**config.mk**
```make
export PLATFORM = asap7
export DESIGN_NAME = lif_neuron_array_flat
export DESIGN_NICKNAME = d
export VERILOG_FILES = /design/src/rtl/lif_neuron_array_if.sv /design/src/rtl/lif_neuron_array.sv /design/src/flat_wrapper.sv
export SDC_FILE = /design/constraint.sdc
export NUM_CORES = 1
export LEC_CHECK = 0
export ABC_AREA = 1
export BUFFER_PORTS_ARGS = -buffer_cell BUFx2_ASAP7_75t_R
export CORE_MARGIN = 1
export CORE_UTILIZATION = 55
export CORNER = BC
export CTS_CLUSTER_DIAMETER = 15
export CTS_CLUSTER_SIZE = 14
export DETAILED_ROUTE_END_ITERATION = 10
export GPL_ROUTABILITY_DRIVEN = 1
export PLACE_DENSITY = 0.76
export SYNTH_ARGS = -nofsm -noshare
export SYNTH_HDL_FRONTEND = slang
export SYNTH_SLANG_ARGS = --single-unit
```
**constraint.sdc**
```tcl
# times in ps, capacitances in fF
create_clock -name clk -period 480 [get_ports clk]
set_input_delay 0 -clock clk [delete_from_list [all_inputs] [get_ports clk]]
set_output_delay 0 -clock clk [all_outputs]
set_load 1 [all_outputs]
```
**src/rtl/lif_neuron_array_if.sv**
```systemverilog
// Bus bundle for lif_neuron_array: time-step strobe, currents, threshold,
// monitor select and counter clear in; spikes, monitored membrane and
// population count out.
interface lif_neuron_array_if #(
  parameter int unsigned N     = 4,
  parameter int unsigned WIDTH = 8
);
  localparam int unsigned SelW = (N > 1) ? $clog2(N) : 1;

  logic                 en;
  logic [N*WIDTH-1:0]   current;
  logic [WIDTH-1:0]     threshold;
  logic [SelW-1:0]      sel;
  logic                 cnt_clr;
  logic [N-1:0]         spike;
  logic [WIDTH-1:0]     state_out;
  logic [15:0]          spike_count;

  modport master (
    output en, current, threshold, sel, cnt_clr,
    input  spike, state_out, spike_count
  );

  modport slave (
    input  en, current, threshold, sel, cnt_clr,
    output spike, state_out, spike_count
  );
endinterface

```
**src/rtl/lif_neuron_array.sv**
```systemverilog
// Array of N leaky integrate-and-fire neurons updated in lock-step on the
// en strobe. Shared threshold, shift leak, saturating membrane, per-neuron
// refractory counter and a saturating population spike counter.
module lif_neuron_array #(
  parameter int unsigned N          = 4,
  parameter int unsigned WIDTH      = 8,
  parameter int unsigned LEAK_SHIFT = 1,
  parameter int unsigned REFRAC     = 2
) (
  input logic               clk,
  input logic               rst_n,
  lif_neuron_array_if.slave bus
);
  localparam logic [3:0]       RefracInit = 4'(REFRAC);
  localparam logic [WIDTH-1:0] SatMax     = '1;

  logic [WIDTH-1:0] r_state  [N];
  logic [3:0]       r_refrac [N];
  logic [N-1:0]     r_spike;
  logic [15:0]      r_count;

  logic [WIDTH:0]   w_sum  [N];
  logic [WIDTH-1:0] w_next [N];
  logic [N-1:0]     w_fire;
  logic [4:0]       w_pop;
  logic [16:0]      w_cnt_sum;
  logic [WIDTH-1:0] w_state_out;

  // Leak + integrate in WIDTH+1 bits, saturate, then compare the saturated value.
  always_comb begin
    for (int i = 0; i < int'(N); i++) begin
      w_sum[i]  = {1'b0, r_state[i]} - {1'b0, (r_state[i] >> LEAK_SHIFT)}
                + {1'b0, bus.current[i*WIDTH +: WIDTH]};
      w_next[i] = w_sum[i][WIDTH] ? SatMax : w_sum[i][WIDTH-1:0];
      w_fire[i] = (w_next[i] >= bus.threshold);
    end
  end

  // Per-neuron state: hold without en, refractory blanking, or integrate/fire.
  always_ff @(posedge clk or negedge rst_n) begin
    if (!rst_n) begin
      for (int i = 0; i < int'(N); i++) begin
        r_state[i]  <= '0;
        r_refrac[i] <= '0;
      end
      r_spike <= '0;
    end else begin
      for (int i = 0; i < int'(N); i++) begin
        if (!bus.en) begin
          r_spike[i] <= 1'b0;
        end else if (r_refrac[i] != 4'd0) begin
          r_state[i]  <= '0;
          r_refrac[i] <= r_refrac[i] - 4'd1;
          r_spike[i]  <= 1'b0;
        end else if (w_fire[i]) begin
          r_state[i]  <= '0;
          r_refrac[i] <= RefracInit;
          r_spike[i]  <= 1'b1;
        end else begin
          r_state[i]  <= w_next[i];
          r_spike[i]  <= 1'b0;
        end
      end
    end
  end

  // Popcount of the registered spikes feeds the counter one cycle later.
  always_comb begin
    w_pop = '0;
    for (int i = 0; i < int'(N); i++) begin
      w_pop = w_pop + 5'(r_spike[i]);
    end
    w_cnt_sum = {1'b0, r_count} + 17'(w_pop);
  end

  // Saturating population counter; clear beats the same-edge increment.
  always_ff @(posedge clk or negedge rst_n) begin
    if (!rst_n) begin
      r_count <= '0;
    end else if (bus.cnt_clr) begin
      r_count <= '0;
    end else if (w_cnt_sum[16]) begin
      r_count <= 16'hFFFF;
    end else begin
      r_count <= w_cnt_sum[15:0];
    end
  end

  // Membrane monitor mux; out-of-range select reads as zero.
  always_comb begin
    w_state_out = '0;
    if (32'(bus.sel) < N) begin
      w_state_out = r_state[bus.sel];
    end
  end

  assign bus.spike       = r_spike;
  assign bus.state_out   = w_state_out;
  assign bus.spike_count = r_count;
endmodule

```
**src/flat_wrapper.sv**
```systemverilog
// flat-port wrapper written by rule: the top's interface ports become plain ports
module lif_neuron_array_flat 
#(
  parameter int unsigned N          = 4,
  parameter int unsigned WIDTH      = 8,
  parameter int unsigned LEAK_SHIFT = 1,
  parameter int unsigned REFRAC     = 2
)
  (clk, rst_n, bus_en, bus_current, bus_threshold, bus_sel, bus_cnt_clr, bus_spike, bus_state_out, bus_spike_count);
  lif_neuron_array_if #(.N(N), .WIDTH(WIDTH)) bus_i ();
  input logic clk;
  input logic rst_n;
  input wire logic [$bits(bus_i.en)-1:0] bus_en;
  input wire logic [$bits(bus_i.current)-1:0] bus_current;
  input wire logic [$bits(bus_i.threshold)-1:0] bus_threshold;
  input wire logic [$bits(bus_i.sel)-1:0] bus_sel;
  input wire logic [$bits(bus_i.cnt_clr)-1:0] bus_cnt_clr;
  output wire logic [$bits(bus_i.spike)-1:0] bus_spike;
  output wire logic [$bits(bus_i.state_out)-1:0] bus_state_out;
  output wire logic [$bits(bus_i.spike_count)-1:0] bus_spike_count;
  assign bus_i.en = bus_en;
  assign bus_i.current = bus_current;
  assign bus_i.threshold = bus_threshold;
  assign bus_i.sel = bus_sel;
  assign bus_i.cnt_clr = bus_cnt_clr;
  assign bus_spike = bus_i.spike;
  assign bus_state_out = bus_i.state_out;
  assign bus_spike_count = bus_i.spike_count;
  lif_neuron_array #(.N(N), .WIDTH(WIDTH), .LEAK_SHIFT(LEAK_SHIFT), .REFRAC(REFRAC)) u_core (.clk(clk), .rst_n(rst_n), .bus(bus_i));
endmodule
```
==> results of run 1 <==
state kept, by name, summed over array words and instances (netlist names):
register and cells:
u_core.r_state 32, u_core.bus.spike 4, u_core.bus.spike_count 16, u_core.r_refrac 16
per-stage QoR:
stage	setup slack, ps	hold slack [ps]
6_report	31.9	4.35
5_1_grt	15.2	4.84
4_1_cts	33.6	2.26
3_5_place_dp	36.0	7.51
3_3_place_gp	41.1	7.36
2_1_floorplan	64.1	-16.9
layer usage:
layer	vias to the layer above	wire length, microns
M1	3221	-
M2	4404	814
M3	369	1130
M4	59	174
M5	0	54
M6	0	0
M7	-	0
worst max-delay path, delay by kind of cell (launching register included):
family,cells,cell delay [ps]
AOI/OAI and AO/OA,6,93
xor gates and xnor gates,2,56
adders and majority gates,2,142
buffers and inverters,2,33
DFF,1,58
and+or+nand+nor,4,50
worst min-delay path by stage:
stage / from / to / slack (ps) / depth (start not counted)
after detailed placement: bus_cnt_clr / u_core.bus.spike_count[15] / 8 / 2
final: bus_current[23] / u_core.r_state[12] / 4 / 7
after CTS: bus_current[23] / u_core.r_state[12] / 2 / 7
after global routing: bus_current[8] / u_core.r_state[16] / 5 / 4
after floorplan: rst_n / u_core.bus.spike[0] / -17 / 0
after global placement: bus_cnt_clr / u_core.bus.spike_count[15] / 7 / 2
logic make-up after synthesis:
logic type / count (synthesis)
buffers and inverters: 222
AND/OR/NAND/NOR: 319
XOR/XNOR: 80
adder cells (fa/ha/maj): 38
AO/OA/AOI/OAI: 261
other: 1
flip-flops: 68
layout by cell type (no fill, tap or decap), drive strengths merged:
cell type | synthesis | layout
AND2 | 32 | 32
AND3 | 15 | 15
AND4 | 1 | 1
AO21 | 62 | 62
AO22 | 1 | 1
AOI21 | 71 | 71
AOI211 | 1 | 1
BUF | 23 | 97
CKINVDC | 0 | 1
DFFASRHQN | 68 | 68
FA | 28 | 28
INV | 199 | 205
MAJ | 10 | 10
NAND2 | 126 | 126
NAND3 | 16 | 16
NOR2 | 119 | 119
NOR3 | 7 | 7
OA21 | 28 | 28
OA211 | 1 | 1
OAI21 | 80 | 80
OAI22 | 17 | 17
OR2 | 2 | 2
OR4 | 1 | 1
TIEHI | 1 | 68
XNOR2 | 17 | 17
XOR2 | 63 | 63
area by class of cell:
type	count	area (sq um)	area share (%)
Tie cell	68	2.97	2.31
Clock inverter	7	0.919	0.714
Multi-Input combinational cell	698	79.7	61.9
Inverter	199	8.84	6.87
Sequential cell	68	25.8	20.0
Clock buffer	9	0.919	0.714
Timing Repair Buffer	88	6.43	5.00
Tap cell	106	3.09	2.40
repair_timing:
item,in CTS,in global routing
resized for setup,0,0
hold buffers,14,0
endpoints found under the hold margin,32,0
setup buffers,0,0
==> Flow_metrics.wiki, run 1 <==
{| class="wikitable"
! Metric !! Value
|-
| Hold WC Path Type || primary input to flop
|-
| Critical path origin || u_core.r_state[19]
|-
| Fill cell instance count of the final layout || 1189
|-
| Slew Viols, Final || 0
|-
| M2 routing resource usage after global routing || 23.2%
|-
| Number of core rows || 53
|-
| Outcome || finished clean
|-
| Req. time, crit path || 516 ps
|-
| Die outline height || 16.6 microns
|-
| Adder-cell share of the synthesized area || 6.03%
|-
| Slowest cell delay on critical path || 103 ps
|-
| Sequential share of the synthesized area || 22.1%
|-
| Worst relative slew slack || 25.6%
|-
| Post-route cell area || 129 sq um
|-
| Cell Chain, Critical Path || INVx1, FAx1, FAx1, INVx1, NAND2x1, NOR2x1, OAI21x1, XNOR2x2, AOI21x1, XOR2x2, AOI21x1, AOI21x1, OAI21x1, OAI21x1, NOR2x1, NOR2x1
|-
| Setup Skew || 3.94 ps
|-
| Top post-synthesis cells by count || INVx1, NAND2x1, NOR2x1
|-
| Summed instance area of the synthesized netlist || 116 sq um
|-
| Post-route DRC || 0
|-
| Total iterations of the first detailed-routing run || 4
|-
| Post-layout net count || 1206
|-
| Area growth from synthesis to layout || 10.4%
|-
| Area fraction in compound gates after synthesis || 24.8%
|-
| Placed wire-length estimate || 1.76 mm
|-
| Yosys warnings || 1
|-
| Total Negative Setup Slacks || 0 ps
|-
| End of the critical path || u_core.r_refrac[10]
|-
| Detail-routed via count per cell || 6.48
|-
| Type of origin of the critical path || flop
|-
| Wire length per cell after detailed routing || 1.75 microns
|-
| Iteration-0 DRC count of the detailed router || 178
|-
| Die area || 274 sq um
|-
| Internal reg-to-reg setup slack || 32 ps
|-
| Most used standard cell by instance count after synthesis || INVx1
|-
| Fraction of registers with async set/reset || 100%
|-
| Biggest area consumer among synthesized cells || DFFASRHQNx1
|-
| Post-Place Cell Area || 126 sq um
|-
| Largest fanout of any net on the critical path || 5
|-
| Max-capacitance violation count || 0
|-
| Post-layout utilization of the core || 62.1%
|-
| Aggregate routed wire length || 2.17 mm
|-
| RSZ-0062 raised after global routing || false
|-
| Ratio of cells with drive above 1 in the final layout || 24.4%
|-
| Final ANT Viol Nets || 0
|-
| Area inside the core boundary || 207 sq um
|-
| CTS tree || done
|-
| Initial Utilization || 56.2%
|-
| Top_reg_cell synth || DFFASRHQNx1
|-
| Placed cell count || 1213
|-
| Area share of the largest cell type after synthesis || 22.1%
|-
| H-tree Lvls || 3
|-
| Class of the most critical setup path || flop to flop
|-
| Final-report setup violation count || 0
|-
| Via count of the first global-routing pass || 7714
|-
| Post-synthesis xor/xnor area fraction || 11.2%
|-
| Sink Count || 68
|-
| Diodes inserted || 0
|-
| CTS root buf || BUFx4
|-
| Clk pin slew, worst setup/hold paths || 19 ps
|-
| Remaining global-route overflow || 0
|-
| Final critical delay including setup and external delays || 448 ps
|-
| Tcrit/Tclk final || 93.4%
|-
| Routability congestion estimate || 0.580
|-
| Basic-gate share of the synthesized area counting and, or, nand and nor cells || 26.4%
|-
| Number of clock buffers inserted by TritonCTS || 9
|-
| M4 track utilization from global routing || 1.63%
|-
| Total count of hold-check failures in the final report || 0
|-
| Grt M3 use || 20.8%
|-
| Total of flip-flops plus latches after synthesis || 68
|-
| Pin slew with the least headroom to its limit || 238 ps
|-
| Type of element capturing the critical path || flop
|-
| Via count of the routed design || 8053
|-
| Non-filler cells in the finished layout || 1243
|-
| Cells after synthesis || 989
|-
| Top cells by area in the synthesized netlist || DFFASRHQNx1, NAND2x1, NOR2x1, OAI21x1, XOR2x2
|-
| Number of different library cells in the post-synthesis netlist || 34
|-
| Data arrival time of the critical path || 484 ps
|-
| Dominant combinational cell family by area after synthesis || simple AND/OR/NAND/NOR gates
|-
| Cell with the largest stage delay on the worst path || FAx1
|-
| Overall track demand over capacity in global routing || 9.88%
|-
| Max frequency || 2.23 GHz
|-
| Input/output buffers || 73
|-
| Pin count of the biggest net entering global routing || 69
|-
| Clock latency on the worst-skew pair || 49 ps
|-
| Reg2Reg Launch Point || u_core.r_state[19]
|-
| Global routing's busiest layer || M2
|-
| Wire length of the first global-routing pass || 3.62 mm
|-
| Worst r2r path cells || 16
|-
| Worst r2r dst || u_core.r_refrac[10]
|-
| Total I/O pin count || 74
|-
| Clock Tree Buf Depth || 2
|-
| Syn avg cell area || 0.118 sq um
|-
| Width of the die || 16.6 microns
|}
Power of run 1 is not shown: default switching activity piles up to over one toggle a cycle in this logic, so the estimate is an artifact.
==> run 2, diff against run 1 <==
- CELL_PAD_IN_SITES_DETAIL_PLACEMENT: not set -> 0
- CELL_PAD_IN_SITES_GLOBAL_PLACEMENT: not set -> 1
- CORE_UTILIZATION: 55 -> 48
- PLACE_DENSITY: 0.76 -> not set
- PLACE_DENSITY_LB_ADDON: not set -> 0.1
==> run 2 against run 1 <==
Net effect:
- cell count rose by 1.1%
- cell area rose by 0.73%
- via count rose by 0.61%
- worst setup slack improved by 2.2 ps
- sequential share of layout area fell by 0.14 points
- clock-buffer cell count did not move
- die area rose by 13%
- register-to-register slack improved by 2 ps
- non-clock buffer count rose by 6
- critical path type unchanged
- largest cell class unchanged
==> Flow_metrics.wiki, run 2 (same netlist as run 1, synthesis figures left out) <==
{| class="wikitable"
! Metric !! Value
|-
| Fill cell instance count of the final layout || 1458
|-
| Wire length of the first global-routing pass || 3.76 mm
|-
| Remaining global-route overflow || 0
|-
| H-tree Lvls || 3
|-
| Req. time, crit path || 516 ps
|-
| Largest Register || u_core.r_state
|-
| RSZ-0062 raised after global routing || false
|-
| Routability congestion estimate || 0.550
|-
| Post-layout net count || 1212
|-
| Clock latency on the worst-skew pair || 50 ps
|-
| Max frequency || 2.24 GHz
|-
| Pin count of the biggest net entering global routing || 45
|-
| Total I/O pin count || 74
|-
| CTS root buf || BUFx4
|-
| Worst relative slew slack || 54.3%
|-
| Area inside the core boundary || 239 sq um
|-
| Sink Count || 68
|-
| Diodes inserted || 0
|-
| Total Negative Setup Slacks || 0 ps
|-
| Slew Viols, Final || 0
|-
| Post-route DRC || 0
|-
| Final critical delay including setup and external delays || 446 ps
|-
| Worst r2r path cells || 15
|-
| Wire length per cell after detailed routing || 1.85 microns
|-
| M4 layer wire length in the routed design || 122 microns
|-
| Critical path origin || u_core.r_state[19]
|-
| Overall track demand over capacity in global routing || 9.52%
|-
| Aggregate routed wire length || 2.33 mm
|-
| Die outline height || 17.6 microns
|-
| CTS tree || done
|-
| Number of core rows || 57
|-
| End of the critical path || u_core.r_state[21]
|-
| Cell Chain, Critical Path || INVx1, FAx1, FAx1, INVx1, NAND2x1, NOR2x1, OAI21x1, XNOR2x2, AOI21x1, XOR2x2, AOI21x1, AOI21x1, OAI21x1, NOR2x2, AO21x2
|-
| Final ANT Viol Nets || 0
|-
| Via count of the first global-routing pass || 7679
|-
| Reg2Reg Launch Point || u_core.r_state[19]
|-
| Iteration-0 DRC count of the detailed router || 126
|-
| Detail-routed via count per cell || 6.45
|-
| Hold WC Path Type || primary input to asynchronous set/reset pin
|-
| CP most frequent cell || AOI21x1
|-
| Worst setup slack after layout || 34.2 ps
|-
| Area growth from synthesis to layout || 11.2%
|-
| Setup Skew || 4.23 ps
|-
| Total count of hold-check failures in the final report || 0
|-
| Die area || 309 sq um
|-
| Via count of the routed design || 8102
|-
| Max-capacitance violation count || 0
|-
| Worst r2r dst || u_core.r_state[21]
|-
| Post-Place Cell Area || 126 sq um
|-
| Input/output buffers || 73
|-
| Detailed-routed wire length on M3 || 1.18 mm
|-
| Class of the most critical setup path || flop to flop
|-
| Largest fanout of any net on the critical path || 8
|-
| Slowest cell delay on critical path || 102 ps
|-
| Post-route cell area || 130 sq um
|-
| Most frequent cells in the layout || INVx1, NAND2x1, NOR2x1
|-
| Type of element capturing the critical path || flop
|-
| Ratio of cells with drive above 1 in the final layout || 24.8%
|-
| Clk pin slew, worst setup/hold paths || 22 ps
|-
| Width of the die || 17.6 microns
|-
| Initial Utilization || 48.8%
|-
| Outcome || finished clean
|-
| Final-report setup violation count || 0
|-
| Number of clock buffers inserted by TritonCTS || 9
|-
| Total iterations of the first detailed-routing run || 4
|-
| Cell with the largest stage delay on the worst path || FAx1
|-
| Internal reg-to-reg setup slack || 34 ps
|-
| Placed wire-length estimate || 1.90 mm
|-
| Data arrival time of the critical path || 482 ps
|-
| Wire length on M2 || 973 microns
|-
| Number of flip-flops under the largest register name || 32
|-
| Commonest non-fill, non-tap cell in the layout || INVx1
|-
| Clock Tree Buf Depth || 2
|-
| Type of origin of the critical path || flop
|-
| Pin slew with the least headroom to its limit || 146 ps
|-
| Tcrit/Tclk final || 92.9%
|-
| Minimum setup slack after placement || 36.2 ps
|}
run 2: final cells by class:
type                            count  area, sq um  share of cell area (%)
Multi-Input combinational cell    698         79.7                    61.5
Sequential cell                    68         25.8                    19.9
Inverter                          199         8.84                    6.82
Timing Repair Buffer               94         6.90                    5.32
Tap cell                          114         3.32                    2.57
Tie cell                           68         2.97                    2.30
Clock inverter                      7         1.15                   0.889
Clock buffer                        9        0.919                   0.709
run 2: per-stage QoR:
stage | instances | hold WS (ps) | utilization [%]
final | 1257 | 1.95 | 54.3
after global routing | 1257 | 3.11 | 54.3
after CTS | 1257 | 1.26 | 54.3
after detailed placement | 1223 | 8.04 | 52.9
after global placement | 1223 | 7.39 | 52.9
after floorplan | 1056 | -16.9 | -
run 2: worst min path at each step:
stage,start,to,slack (ps),cells after the start
2_1_floorplan,rst_n,u_core.bus.spike[0],-17,0
3_3_place_gp,bus_cnt_clr,u_core.bus.spike_count[15],7,2
3_5_place_dp,bus_cnt_clr,u_core.bus.spike_count[15],8,2
4_1_cts,bus_current[23],u_core.r_state[12],1,7
5_1_grt,bus_current[23],u_core.r_state[12],3,7
6_report,rst_n,u_core.bus.spike_count[5],2,5
run 2: worst max-delay path: cells and delay by family (launching register included):
| kind | cells | cell delay, ps |
|---|---|---|
| flops | 1 | 58 |
| xor+xnor | 2 | 56 |
| compound gates | 6 | 92 |
| fa+ha+maj | 2 | 140 |
| simple gates | 3 | 49 |
| buf+inv | 2 | 33 |
run 2: per-layer routing:
| layer | vias to the layer above | global-route usage (%) | share of wire [%] |
|---|---|---|---|
| M1 | 3239 | - | - |
| M2 | 4533 | 22.8 | 42 |
| M3 | 278 | 19.8 | 51 |
| M4 | 52 | 1.72 | 5.2 |
| M5 | 0 | 1.94 | 2.3 |
| M6 | 0 | 0 | 0 |
| M7 | - | 0 | 0 |
run 2: what timing repair did:
| item | 4_1_cts | 5_1_grt |
|---|---|---|
| hold buffers | 18 | 0 |
| gates resized for setup | 0 | 0 |
| setup buffers | 0 | 0 |
| endpoints found under the hold margin | 46 | 0 |
Power of run 2 is left out for the same reason.
==> run 3, diff against run 2 <==
- CORE_UTILIZATION: 48 -> 44
- clock period: 480 -> 410 ps (I/O delays scaled with it)
==> run 3 against run 2 <==
Net effect:
- sequential cell count stayed put
- global-route usage is 0.63 points lower
- critical endpoint is now u_core.r_state[12]
- largest cell class unchanged
- via count is 1.4% higher
- sequential share of layout area is 0.54 points lower
- non-clock buffer count is 39 higher
==> Flow_metrics.wiki, run 3 (same netlist as run 1, synthesis figures left out) <==
{| class="wikitable"
! Metric !! Value
|-
| Commonest non-fill, non-tap cell in the layout || INVx1
|-
| Remaining global-route overflow || 0
|-
| Total iterations of the first detailed-routing run || 2
|-
| Minimum setup slack after placement || -8.05 ps
|-
| Sink Count || 68
|-
| Iteration-0 DRC count of the detailed router || 181
|-
| Fill cell instance count of the final layout || 1555
|-
| Pin slew with the least headroom to its limit || 234 ps
|-
| Reg2Reg Launch Point || u_core.r_state[14]
|-
| Placed wire-length estimate || 1.96 mm
|-
| Outcome || finished clean
|-
| Initial Utilization || 45.1%
|-
| Worst r2r dst || u_core.r_state[12]
|-
| Post-route DRC || 0
|-
| Number of core rows || 59
|-
| Req. time, crit path || 443 ps
|-
| Setup Skew || 3.69 ps
|-
| Clock Tree Buf Depth || 2
|-
| Die area || 334 sq um
|-
| Die outline height || 18.3 microns
|-
| Internal reg-to-reg setup slack || 14 ps
|-
| Post-layout net count || 1251
|-
| Type of origin of the critical path || flop
|-
| Detail-routed via count per cell || 6.32
|-
| Largest fanout of any net on the critical path || 8
|-
| Final critical delay including setup and external delays || 396 ps
|-
| Wire length of the first global-routing pass || 3.90 mm
|-
| Input/output buffers || 73
|-
| Worst r2r path cells || 15
|-
| Clock latency on the worst-skew pair || 49 ps
|-
| Slew Viols, Final || 0
|-
| Type of element capturing the critical path || flop
|-
| Pin count of the biggest net entering global routing || 69
|-
| Area inside the core boundary || 258 sq um
|-
| RSZ-0062 raised after global routing || false
|-
| Via count of the routed design || 8213
|-
| Class of the most critical setup path || flop to flop
|-
| CTS tree || done
|-
| Most frequent cells in the layout || INVx1, NAND2x1, NOR2x1
|-
| Total count of hold-check failures in the final report || 0
|-
| Number of clock buffers inserted by TritonCTS || 9
|-
| H-tree Lvls || 3
|-
| Diodes inserted || 0
|-
| Number of flip-flops under the largest register name || 32
|-
| Ratio of cells with drive above 1 in the final layout || 27.3%
|-
| Width of the die || 18.3 microns
|-
| Hold WC Path Type || primary input to asynchronous set/reset pin
|-
| Worst relative slew slack || 26.9%
|-
| Overall track demand over capacity in global routing || 8.89%
|-
| Final ANT Viol Nets || 0
|-
| Critical path origin || u_core.r_state[14]
|-
| Final-report setup violation count || 0
|-
| Data arrival time of the critical path || 430 ps
|-
| CTS root buf || BUFx4
|-
| Wire length per cell after detailed routing || 1.84 microns
|-
| Max-capacitance violation count || 0
|-
| Clk pin slew, worst setup/hold paths || 19 ps
|-
| Aggregate routed wire length || 2.40 mm
|-
| Largest Register || u_core.r_state
|-
| Tcrit/Tclk final || 96.7%
|-
| Max frequency || 2.52 GHz
|-
| Via count of the first global-routing pass || 7795
|-
| End of the critical path || u_core.r_state[12]
|-
| Area growth from synthesis to layout || 14.3%
|-
| Total I/O pin count || 74
|-
| Worst setup slack after layout || 13.5 ps
|-
| Routability congestion estimate || 0.565
|}
[run 3: changes by cell type in the layout (fill, tap and decap cells not counted)]
cell	change
BUFx2	-3
INVx1	-1
INVx4	+1
BUFx3	+41
INVx3	-1
CKINVDCx6p67	-2
CKINVDCx5p33	+1
INVx5	-1
BUFx6f	+1
INVx2	+1
BUFx12	+2
[run 3: how the worst min path moves through the flow]
stage | to | slack, ps | depth (start not counted)
after floorplan | u_core.bus.spike[0] | -17 | 0
after global routing | u_core.r_state[15] | 2 | 2
final | u_core.r_state[23] | 3 | 1
after detailed placement | u_core.bus.spike_count[15] | 8 | 2
after global placement | u_core.bus.spike_count[15] | 7 | 2
after CTS | u_core.r_state[15] | 2 | 6
[run 3: final cells by class]
class | instances | area, sq um | area share, %
clock inverter | 5 | 0.685 | 0.515
tie | 68 | 2.97 | 2.23
multi-input combinational | 698 | 79.7 | 59.8
clock buffer | 11 | 1.39 | 1.04
inverter | 199 | 8.85 | 6.65
timing repair buffer | 133 | 10.4 | 7.82
sequential | 68 | 25.8 | 19.4
tap | 118 | 3.44 | 2.58
[run 3: per-stage QoR]
| step | area (sq um) | instances | hold slack, ps | utilization, % | TNS [ps] |
|---|---|---|---|---|---|
| 4_1_cts | 132 | 1290 | 2.41 | 51.2 | 0 |
| 3_3_place_gp | 129 | 1256 | 7.42 | 49.9 | -30.6 |
| 2_1_floorplan | 119 | 1056 | -16.9 | - | 0 |
| 3_5_place_dp | 129 | 1256 | 7.60 | 49.9 | -72.0 |
| 5_1_grt | 133 | 1300 | 2.34 | 51.6 | 0 |
| 6_report | 133 | 1300 | 3.15 | 51.6 | 0 |
[run 3: critical path: stages (launching register included)]
cell         delay (ps)
DFFASRHQNx1          53
INVx1                24
FAx1                 53
XOR2x2               34
INVx1                10
OA21x2               23
OA21x2               21
AOI21x1              25
BUFx3                25
AOI21x1              14
NAND2x1              13
AOI21x1              16
AOI21x1              15
BUFx3                19
NAND3x2              17
OAI22x1              13
[run 3: repair_timing]
item	in CTS	in global routing
setup buffers	3	10
hold buffers	15	0
gates resized for setup	0	1
pin swaps	1	8
setup endpoints to repair	11	39
hold endpoints to repair	24	0
[run 3: per-layer routing]
metal / vias up / routed length (microns) / GRT usage (%)
M1: 3315 / - / -
M5: 0 / 48 / 1.73
M4: 43 / 158 / 1.98
M6: 0 / 0 / 0
M7: - / 0 / 0
M3: 286 / 1130 / 17.0
M2: 4569 / 1060 / 22.7
Power of run 3 is left out for the same reason.
